`src/rtl/decorder3to8_en_pkg.sv`:
```
// Shared widths and polarity helpers for the registered 3-to-8 decoder.
package decorder3to8_en_pkg;

  localparam int SEL_W = 3;
  localparam int OUT_W = 2**SEL_W;

  // Value every line settles to when the decoder is idle or in reset.
  function automatic logic [OUT_W-1:0] disabled_val(input bit active_low);
    return active_low ? {OUT_W{1'b1}} : {OUT_W{1'b0}};
  endfunction

endpackage

```
`src/rtl/decorder3to8_en_if.sv`:
```
// Select/enable in, decoded lines out. The master drives the select side.
interface decorder3to8_en_if;
  import decorder3to8_en_pkg::*;

  logic [SEL_W-1:0] A;
  logic             EN;
  logic [OUT_W-1:0] Y;

  modport master (output A, output EN, input Y);
  modport slave  (input A, input EN, output Y);

endinterface

```
`src/rtl/decoder3to8_comb.sv`:
```
// Pure combinational one-hot decode; zero-hot when disabled.
module decoder3to8_comb
  import decorder3to8_en_pkg::*;
(
  input  logic [SEL_W-1:0] A,
  input  logic             EN,
  output logic [OUT_W-1:0] onehot
);

  // One compare per output line keeps each line independent of the others.
  for (genvar i = 0; i < OUT_W; i++) begin : g_line
    assign onehot[i] = EN && (A == SEL_W'(i));
  end

endmodule

```
`src/rtl/decorder3to8_en.sv`:
```
// Registered 3-to-8 decoder with enable and selectable output polarity.
module decorder3to8_en
  import decorder3to8_en_pkg::*;
#(
  parameter bit ACTIVE_LOW = 1'b0
) (
  input  logic              clk,
  input  logic              rst,
  decorder3to8_en_if.slave  bus
);

  localparam logic [OUT_W-1:0] Y_OFF = disabled_val(ACTIVE_LOW);

  logic [OUT_W-1:0] onehot;
  logic [OUT_W-1:0] y_nxt;
  logic [OUT_W-1:0] y_act;

  decoder3to8_comb u_comb (
    .A      (bus.A),
    .EN     (bus.EN),
    .onehot (onehot)
  );

  assign y_nxt = ACTIVE_LOW ? ~onehot : onehot;

  // Output register; reset parks the lines at the idle value.
  always_ff @(posedge clk) begin
    if (rst) bus.Y <= Y_OFF;
    else     bus.Y <= y_nxt;
  end

  // Active-high view of Y so the check is polarity independent.
  assign y_act = ACTIVE_LOW ? ~bus.Y : bus.Y;

  a_onehot0: assert property (@(posedge clk) disable iff (rst) $onehot0(y_act))
    else $error("decoder output has more than one active line: %h", bus.Y);

endmodule

```
`src/flat_wrapper.sv`:
```
// flat-port wrapper written by rule: the top's interface ports become plain ports
module decorder3to8_en_flat import decorder3to8_en_pkg::*;
#(
  parameter bit ACTIVE_LOW = 1'b0
)
  (clk, rst, bus_A, bus_EN, bus_Y);
  decorder3to8_en_if bus_i ();
  input  logic clk;
  input  logic rst;
  input wire logic [$bits(bus_i.A)-1:0] bus_A;
  input wire logic [$bits(bus_i.EN)-1:0] bus_EN;
  output wire logic [$bits(bus_i.Y)-1:0] bus_Y;
  assign bus_i.A = bus_A;
  assign bus_i.EN = bus_EN;
  assign bus_Y = bus_i.Y;
  decorder3to8_en #(.ACTIVE_LOW(ACTIVE_LOW)) u_core (.clk(clk), .rst(rst), .bus(bus_i));
endmodule
```
`config.mk`:
```
export PLATFORM = ihp-sg13g2
export DESIGN_NAME = decorder3to8_en_flat
export DESIGN_NICKNAME = d
export VERILOG_FILES = /design/src/rtl/decorder3to8_en_pkg.sv /design/src/rtl/decorder3to8_en_if.sv /design/src/rtl/decoder3to8_comb.sv /design/src/rtl/decorder3to8_en.sv /design/src/flat_wrapper.sv
export SDC_FILE = /design/constraint.sdc
export NUM_CORES = 1
export LEC_CHECK = 0
export BUFFER_PORTS_ARGS = -buffer_cell sg13g2_buf_2
export CELL_PAD_IN_SITES_DETAIL_PLACEMENT = 0
export CELL_PAD_IN_SITES_GLOBAL_PLACEMENT = 1
export CORE_AREA = 30 30 93 96
export DETAILED_ROUTE_END_ITERATION = 10
export DIE_AREA = 0 0 123 126
export GPL_TIMING_DRIVEN = 0
export PLACE_DENSITY_LB_ADDON = 0.1
export RECOVER_POWER = 100
export SLEW_MARGIN = 0
export SYNTH_ARGS = -nofsm -noshare
export SYNTH_HDL_FRONTEND = slang
export SYNTH_SLANG_ARGS = --single-unit
```
`constraint.sdc`:
```
create_clock -name clk -period 0.8 [get_ports clk]
set_clock_uncertainty 0.1 [all_clocks]
set_input_delay 0 -clock clk [delete_from_list [all_inputs] [get_ports clk]]
set_output_delay 0 -clock clk [all_outputs]
set_load 0.1 [all_outputs]
```
# Word-level counts from Yosys, hierarchy flattened
# Cells that the tools add are included.
# word_totals
regBits	8
latch_bits	0
ram_bits	0
mem_bits_ro	0
input_bits	6
output_inout_bits	8
word_cells	17
n_memories	0
# op_classes
add_sub_neg	0
mul	0
div_mod_pow	0
order_cmp	0
n_eq_ne	7
shifts	0
mux	0
n_bitwise	0
reduce_logical	9
# ops
op	n
3-bit equality test, second input constant	4
1-bit logical AND	8
3-bit by 2-bit equality test with 1-bit output, second input constant	2
3-bit by 1-bit equality test with 1-bit output, second input constant	1
3-bit logical NOT	1

# Depth between registers and ports, before layout
# Gate-level depths: netlist (run 1).
# logic_depth
word_depth	2
depth_mapped	2
depth_no_buf	2

# Hierarchy
# Synthesis (run 1) repeated with hierarchy kept, for this count alone.
# hier_totals
hier_cells	30
area_unflattened_um2	591.5
# by_module_without_submodules
mod	n_inst	cells_per_inst	area_per_inst_um2	seq_area_each_um2
decorder3to8_en	1	17	471.7	391.9
decoder3to8_comb	1	13	119.8	0.0

# Least setup slack after synthesis (run 1)
# No wires, ideal clock.
# synth_path
kind	reg2out
startpoint	register u_core.bus.Y[0] (netlist name)
endpoint	output bus_Y[0]
arrival_time_ps	425
t_required_ps	700
path_slack_ps	275
stages_incl_launch_ff	1
path_buffers	0
cell_sequence	dfrbpq_1
# synth_rtl
element	line	rtl
end: declaration	flat_wrapper.sv:12	output wire logic [$bits(bus_i.Y)-1:0] bus_Y;
# No word-level cell between the ends.

# Worst setup path after layout (run 1)
# layout_path
startpoint	input bus_EN
endpoint	register u_core.bus.Y[2] (netlist name)
# layout_between
elab_chain_cells	1
# layout_rtl
element	line	rtl
start: declaration	flat_wrapper.sv:11	input wire logic [$bits(bus_i.EN)-1:0] bus_EN;
1-bit logical AND	decoder3to8_comb.sv:12	assign onehot[i] = EN && (A == SEL_W'(i));
# No other way between the ends.
# A chain may end at the register's enable or synchronous reset.

==> impl_metrics.py, run 1 <==
metrics = {
    "power": {
        "pwr-share-seq_pct": 71.1,
        "p_leak_nw": 202,
        "power_density_nw_per_um2": 951,
        "p_sw_mw": 0.122,
        "pwr-share-comb_pct": 9.2,
        "p_sw_share_pct": 15.8,
        "p_clk_share_pct": 19.7,
        "power.internal_mw": 0.648,
        "peakVddDrop_v": 0.00413,
    },
    "route": {
        "wl_per_cell_microns": 24.5,
        "drc": 0,
        "drt_iter0_drc": 17,
        "wl_microns": 1220,
        "vias": 238,
        "viasPerCell": 4.76,
        "drt_first_pass_iters": 2,
        "ant_nets": 0,
    },
    "cells_and_area": {
        "multiInputGateArea_sq_um": 134,
        "layout_common_cells": "buf_2, dfrbpq_1, tiehi, dlygate4sd3_1",
        "largest_reg_flops": 8,
        "diodes": 0,
        "postLayoutCoreUtil_pct": 20.2,
        "max_flop_register": "u_core.bus.Y",
        "syn_to_final_growth_pct": 54.9,
        "nFillCells": 299,
        "regArea_sq_um": 392,
        "instances_no_fill": 50,
        "fin_nets": 58,
        "layout_commonest_cell": "buf_2",
        "reg_top3": "u_core.bus.Y (8)",
        "drive_gt1_share_pct": 38.0,
    },
    "logic_synthesis": {
        "synth_area_leader_cell": "dfrbpq_1",
        "ys_warn_count": 1,
        "yosys.cell_types.count": 9,
        "seq_area_frac_synth_pct": 75.0,
        "synth_area_leaders": "dfrbpq_1, nand2b_1, nor3_1",
        "syn_area_per_cell_sq_um": 23.8,
        "ys_seq_elements": 8,
        "synth_area_sq_um": 523,
        "syn_inst": 22,
        "synth_top_area_share_pct": 75.0,
    },
    "timing": {
        "drv_fanout": 0,
        "slew_viol_final": 0,
        "final-hold-violation-count": 1,
        "setup_slack_ns": 0.0420,
        "setup_tns_ns": 0,
        "hold_ws_ns": -0.00171,
        "slew_headroom_pct": 91.3,
        "setup_viol": 0,
        "rsz0062_at_grt": "no",
        "max_slew.worst_pin.slew_ns": 0.218,
        "max_freq_mhz": 1320,
        "layout_worst_path_cycle_share_pct": 94.7,
        "timing.final.crit_period_ns": 0.758,
    },
    "flow_run": {
        "cap_viol_max_count": 0,
    },
    "worst_hold_path": {
        "hp-class": "input pin to flip-flop",
    },
    "setup_path": {
        "cp.arrival_ns": 0.67,
        "start_kind": "input pin",
        "worstPathRequired_ns": 0.71,
        "crit_path_end_kind": "flip-flop",
        "crit_type": "input pin to flip-flop",
        "crit_fanout": 4,
    },
    "clocking": {
        "clock-sinks": 8,
        "tritoncts": "done",
        "numCtsBuffers": 3,
        "clk_pin_slew_ns": 0.05,
        "cts-root-buf": "buf_2",
        "cts_buffer_depth": 2,
        "cts-htree-levels": 1,
    },
    "global_route": {
        "grt-ovfl-total": 0,
        "grt_pass1_vias": 277,
        "antenna_found_initial": 0,
        "grt_pass1_wl_microns": 1700,
        "grt_max_degree": 6,
        "grtUsageTotal_pct": 1.17,
    },
    "die": {
        "die_width_microns": 123,
        "start_util_pct": 13.0,
        "io_pins": 14,
        "n_tap_cell": 0,
        "dieArea_sq_um": 15500,
        "die_height_microns": 126,
        "rows": 17,
        "core_area_sq_um": 4010,
    },
    "run_status": {
        "outcome": "finished, violations left",
        "violations": "negative hold slack",
    },
    "placement": {
        "place_ws_ns": 0.169,
        "globalplace.congestion": 0.501,
        "portBuffers": 13,
        "dp.cells": 42,
        "place.detailed.hpwl_microns": 1010,
    },
}
-- worst max-delay path, stage by stage --
cell and delay [ns]:
buf_2 0.05, dlygate4sd3_1 0.37, nand2b_1 0.12, nor3_1 0.13
-- final cells by class --
class                   count  area share [%]
clock buffers               3            3.36
tie cells                   8            7.17
multi-input cells          13            16.6
flip-flops and latches      8            48.4
repair buffers             18            24.4
-- per-stage QoR --
step	hold WS [ns]	power, mW	instance area [sq um]
final	-0.00171	0.770	809
after global routing	0.00213	0.801	809
after CTS	-0.0195	0.776	784
after detailed placement	0.0586	0.611	691
after global placement	0.0609	0.611	691
after floorplan	-0.0445	0.590	573
-- power by group through the flow --
stage / combinational [mW] / clock, mW / sequential (mW)
finish: 0.0705 / 0.152 / 0.548
detailed placement: 0.0559 / 0 / 0.555
global route: 0.0756 / 0.179 / 0.546
floorplan: 0.0132 / 0 / 0.577
CTS: 0.0675 / 0.161 / 0.547
global placement: 0.0559 / 0 / 0.555
-- routing by layer --
layer / wire length, microns / vias up / GRT usage (%)
Metal1: - / 128 / -
Metal3: 669 / 0 / 2.16
Metal4: 0 / 0 / 0
Metal2: 554 / 110 / 2.57
Metal5: 0 / - / 0
-- cell families after synthesis --
| family | after synthesis | synth area share (%) |
|---|---|---|
| DFF | 8 | 75.0 |
| and+or+nand+nor | 13 | 23.6 |
| other | 1 | 1.39 |
-- repair_timing --
action                     in CTS  in global routing
setup buffers                   0                  1
hold buffers                    4                  0
setup endpoints to repair       0                  5
hold endpoints to repair        8                  0
resized for setup               0                  1
-- cell usage after synthesis --
cell type  instances
nand2b_1           3
tiehi              1
nand3b_1           1
nor3_1             3
nor2_1             3
nor4_1             1
dfrbpq_1           8
nor3_2             1
nand2_1            1
-- path summary, 6_finish.rpt --
| check | cells after the start | from | slack [ns] | to |
|---|---|---|---|---|
| max | 4 | bus_EN | 0.04 | u_core.bus.Y[2] |
| min | 3 | rst | -0.002 | u_core.bus.Y[0] |
Note: power is estimated with default switching activity, not from simulation.
==> run 2, diff against run 1 <==
Settings changed: PLACE_DENSITY set to 0.44, PLACE_DENSITY_LB_ADDON 0.1 to unset.
==> run 2 against run 1 <==
Largest cell class unchanged. Sequential cell count is the same. Critical path depth grew 1. Critical path type unchanged. Count of clock-buffer cells in the layout is the same. Global-route usage is the same. Critical endpoint is now u_core.bus.Y[5]. Combinational power is essentially flat. Setup slack gained 0.0077 ns. Highest routed layer is now Metal4. Clock power is essentially flat. Via count shrank 11%. Sequential share of layout area grew 0.11 points. The run still ends with negative hold slack unresolved.
==> impl_metrics.py, run 2 (synthesis results as in run 1) <==
metrics = {
    "run_status": {
        "outcome": "finished, violations left",
        "violations": "negative hold slack",
    },
    "timing": {
        "rsz0062_at_grt": "no",
        "final-hold-violation-count": 4,
        "slew_viol_final": 0,
        "timing.final.crit_period_ns": 0.750,
        "setup_slack_ns": 0.0497,
        "hold_ws_ns": -0.0156,
        "drv_fanout": 0,
        "slew_headroom_pct": 91.3,
        "setup_viol": 0,
        "layout_worst_path_cycle_share_pct": 93.8,
        "max_freq_mhz": 1330,
        "max_slew.worst_pin.slew_ns": 0.217,
        "setup_tns_ns": 0,
    },
    "clocking": {
        "ctsResizeCount": 0,
        "cts_buffer_depth": 2,
        "hold_buffers": 5,
        "cts-root-buf": "buf_2",
        "tritoncts": "done",
        "numCtsBuffers": 3,
        "clk_pin_slew_ns": 0.04,
        "cts-htree-levels": 1,
        "clock-sinks": 8,
    },
    "setup_path": {
        "start_kind": "input pin",
        "crit_path_end_kind": "flip-flop",
        "crit_start": "bus_EN",
        "cp.arrival_ns": 0.68,
        "worstPathRequired_ns": 0.73,
        "endpoint": "u_core.bus.Y[5]",
        "crit_fanout": 4,
        "crit_type": "input pin to flip-flop",
    },
    "placement": {
        "portBuffers": 13,
        "globalplace.congestion": 0.502,
        "place_ws_ns": 0.196,
        "placed_area_sq_um": 691,
        "dp.cells": 42,
    },
    "die": {
        "start_util_pct": 13.0,
        "die_height_microns": 126,
        "core_area_sq_um": 4010,
        "n_tap_cell": 0,
        "rows": 17,
        "io_pins": 14,
        "dieArea_sq_um": 15500,
        "die_width_microns": 123,
    },
    "route": {
        "drc": 0,
        "drt_iter0_drc": 1,
        "drt_first_pass_iters": 2,
        "wl_per_cell_microns": 22.6,
        "wl_metal2_microns": 594,
        "wl_microns": 1150,
        "viasPerCell": 4.18,
        "wl_metal3_microns": 552,
        "ant_nets": 0,
        "dr_wl_metal4_microns": 5,
        "vias": 213,
    },
    "cells_and_area": {
        "fin_nets": 59,
        "postLayoutCoreUtil_pct": 20.1,
        "layout_common_cells": "buf_2, dfrbpq_1, tiehi, dlygate4sd3_1",
        "syn_to_final_growth_pct": 54.5,
        "diodes": 0,
        "drive_gt1_share_pct": 33.3,
        "reg_top3": "u_core.bus.Y (8)",
        "largest_reg_flops": 8,
        "max_flop_register": "u_core.bus.Y",
        "instances_no_fill": 51,
        "stdcell_area_sq_um": 807,
        "layout_commonest_cell": "buf_2",
    },
    "power": {
        "p_leak_nw": 201,
        "power_density_nw_per_um2": 952,
        "peakVddDrop_v": 0.00176,
        "total_power_mw": 0.769,
    },
    "global_route": {
        "grt_pass1_vias": 252,
        "grtUsageTotal_pct": 1.17,
        "grt_max_degree": 6,
        "antenna_found_initial": 0,
        "grt-ovfl-total": 0,
        "grt_pass1_wl_microns": 1740,
    },
    "worst_hold_path": {
        "hp-class": "input pin to flip-flop",
    },
    "flow_run": {
        "cap_viol_max_count": 0,
    },
}
[run 2: power by group]
group          switching (mW)  total (mW)  internal, mW
sequential           0.000806       0.548         0.547
combinational          0.0416      0.0702        0.0285
clock                  0.0766       0.151        0.0739
total                   0.119       0.769         0.650
[run 2: critical path, cell delays in order]
cell,delay (ns)
dlygate4sd3_1,0.35
buf_2,0.08
nand3b_1,0.07
buf_1,0.11
nor2_1,0.07
[run 2: worst min-delay path by stage]
stage	startpoint	cells past startpoint	slack [ns]	to
after floorplan	bus_A[0]	1	-0.04	u_core.bus.Y[4]
after global placement	bus_A[1]	2	0.06	u_core.bus.Y[4]
after detailed placement	bus_A[0]	2	0.06	u_core.bus.Y[4]
after CTS	rst	3	-0.02	u_core.bus.Y[1]
after global routing	rst	3	-0.01	u_core.bus.Y[1]
final	rst	3	-0.02	u_core.bus.Y[1]
[run 2: area by class of cell]
class	instances	area, sq um
multi-input combinational	13	123
tie	8	58.1
sequential	8	392
timing repair buffer	19	207
clock buffer	3	27.2
fill	296	3200
[run 2: repair_timing]
| item | 4_1_cts | 5_1_grt |
|---|---|---|
| hold endpoints to repair | 8 | 2 |
| endpoints found under the setup margin | 0 | 2 |
| setup buffers | 0 | 1 |
[run 2: per-layer routing]
layer	track usage [%]	share of wire, %
Metal2	3.02	52
Metal3	1.82	48
Metal4	0	0.43
Metal5	0	0
==> run 3, diff against run 2 <==
Settings changed: CTS_BUF_LIST set to sg13g2_buf_4.
==> run 3 against run 2 <==
The flow now finishes without violations. Sequential share of layout area shrank 1.7 points. Fmax shrank 2.0%. Final area grew 3.6%. Count of clock-buffer cells in the layout is the same. Worst hold slack gained 0.27 ns.
==> impl_metrics.py, run 3 (synthesis results as in run 1) <==
metrics = {
    "clocking": {
        "tritoncts": "done",
        "cts-root-buf": "buf_4",
        "numCtsBuffers": 3,
        "clk_pin_slew_ns": 0.03,
        "cts_buffer_depth": 2,
        "clock-sinks": 8,
        "cts-htree-levels": 1,
    },
    "global_route": {
        "grtUsageTotal_pct": 1.19,
        "grt_max_degree": 6,
        "grt_pass1_vias": 247,
        "grt_pass1_wl_microns": 1760,
        "grt-ovfl-total": 0,
        "antenna_found_initial": 0,
    },
    "cells_and_area": {
        "layout_commonest_cell": "buf_2",
        "diodes": 0,
        "syn_to_final_growth_pct": 60.1,
        "max_flop_register": "u_core.bus.Y",
        "layout_common_cells": "buf_2, dfrbpq_1, tiehi, dlygate4sd3_1, buf_4",
        "fin_nets": 59,
        "reg_top3": "u_core.bus.Y (8)",
        "largest_reg_flops": 8,
        "drive_gt1_share_pct": 37.3,
    },
    "timing": {
        "timing.final.crit_period_ns": 0.765,
        "max_freq_mhz": 1310,
        "final-hold-violation-count": 0,
        "max_slew.worst_pin.slew_ns": 0.217,
        "layout_worst_path_cycle_share_pct": 95.7,
        "setup_viol": 0,
        "setup_slack_ns": 0.0345,
        "drv_fanout": 0,
        "setup_tns_ns": 0,
        "slew_viol_final": 0,
        "slew_headroom_pct": 91.3,
    },
    "placement": {
        "portBuffers": 13,
        "place_ws_ns": 0.196,
        "globalplace.congestion": 0.502,
    },
    "route": {
        "vias": 219,
        "ant_nets": 0,
        "drc": 0,
        "wl_microns": 1200,
        "viasPerCell": 4.29,
        "wl_per_cell_microns": 23.5,
        "drt_first_pass_iters": 2,
        "drt_iter0_drc": 2,
    },
    "die": {
        "rows": 17,
        "die_width_microns": 123,
        "n_tap_cell": 0,
        "die_height_microns": 126,
        "dieArea_sq_um": 15500,
        "io_pins": 14,
        "core_area_sq_um": 4010,
        "start_util_pct": 13.0,
    },
    "setup_path": {
        "start_kind": "input pin",
        "crit_start": "rst",
        "crit_type": "input pin to flip-flop",
        "worstPathRequired_ns": 0.74,
        "cp.arrival_ns": 0.70,
        "crit_fanout": 4,
        "crit_path_end_kind": "flip-flop",
    },
    "worst_hold_path": {
        "hold_end": "u_core.bus.Y[1]",
        "hp-start": "bus_A[2]",
        "holdPathStages": 3,
        "hp-class": "input pin to flip-flop",
    },
    "power": {
        "p_leak_nw": 200,
        "power_density_nw_per_um2": 1010,
        "peakVddDrop_v": 0.00212,
    },
    "flow_run": {
        "cap_viol_max_count": 0,
    },
    "run_status": {
        "outcome": "finished, final reports clean",
    },
}
run 3: cell types whose count changed in the layout (fill, tap and decap cells not counted):
cell / delta
buf_1: -1
buf_2: -3
buf_4: +4
nand2b_1: -1
nand2b_2: +1
run 3: critical path: stages:
cell,delay [ns]
buf_2,0.05
dlygate4sd3_1,0.38
nand3b_1,0.11
buf_4,0.10
nor2_1,0.06
run 3: per-stage QoR:
step / util (%) / power [mW] / hold WS [ns] / instance area (sq um) / cells
2_1_floorplan: - / 0.590 / -0.0445 / 573 / 29
3_3_place_gp: 17.2 / 0.610 / 0.0624 / 691 / 42
3_5_place_dp: 17.2 / 0.611 / 0.0608 / 691 / 42
4_1_cts: 20.0 / 0.845 / -0.110 / 800 / 49
5_1_grt: 20.9 / 0.874 / 0.259 / 836 / 51
6_report: 20.9 / 0.841 / 0.253 / 836 / 51
run 3: repair_timing:
item	4_1_cts	5_1_grt
hold buffers	4	1
setup buffers	0	1
endpoints found under the setup margin	0	7
endpoints found under the hold margin	8	4
resized for setup	0	1
run 3: where the power goes:
| group | switching (mW) | internal [mW] |
|---|---|---|
| registers | 0.000798 | 0.549 |
| logic | 0.0425 | 0.0305 |
| clock network | 0.0813 | 0.137 |
| total | 0.125 | 0.716 |
run 3: cell type report:
cell class              instances  area (sq um)
tie cells                       8          58.1
repair buffers                 19           214
fillers                       295          3170
flip-flops and latches          8           392
clock buffers                   3          43.5
multi-input cells              13           129
run 3: worst max-delay path by stage:
stage / endpoint / slack (ns) / cells past startpoint
6_report: u_core.bus.Y[5] / 0.03 / 5
5_1_grt: u_core.bus.Y[7] / -0.01 / 5
4_1_cts: u_core.bus.Y[5] / 0.003 / 4
3_5_place_dp: u_core.bus.Y[5] / 0.20 / 3
3_3_place_gp: u_core.bus.Y[4] / 0.20 / 3
2_1_floorplan: bus_Y[0] / 0.27 / 0
run 3: metal layers:
layer   share of wire [%]  routed length (microns)  vias up  track usage (%)
Metal5                  0                        0        -                0
Metal4                  0                        0        0                0
Metal3                 46                      554        0             1.82
Metal2                 54                      647       87             3.08
Metal1                  -                        -      132                -
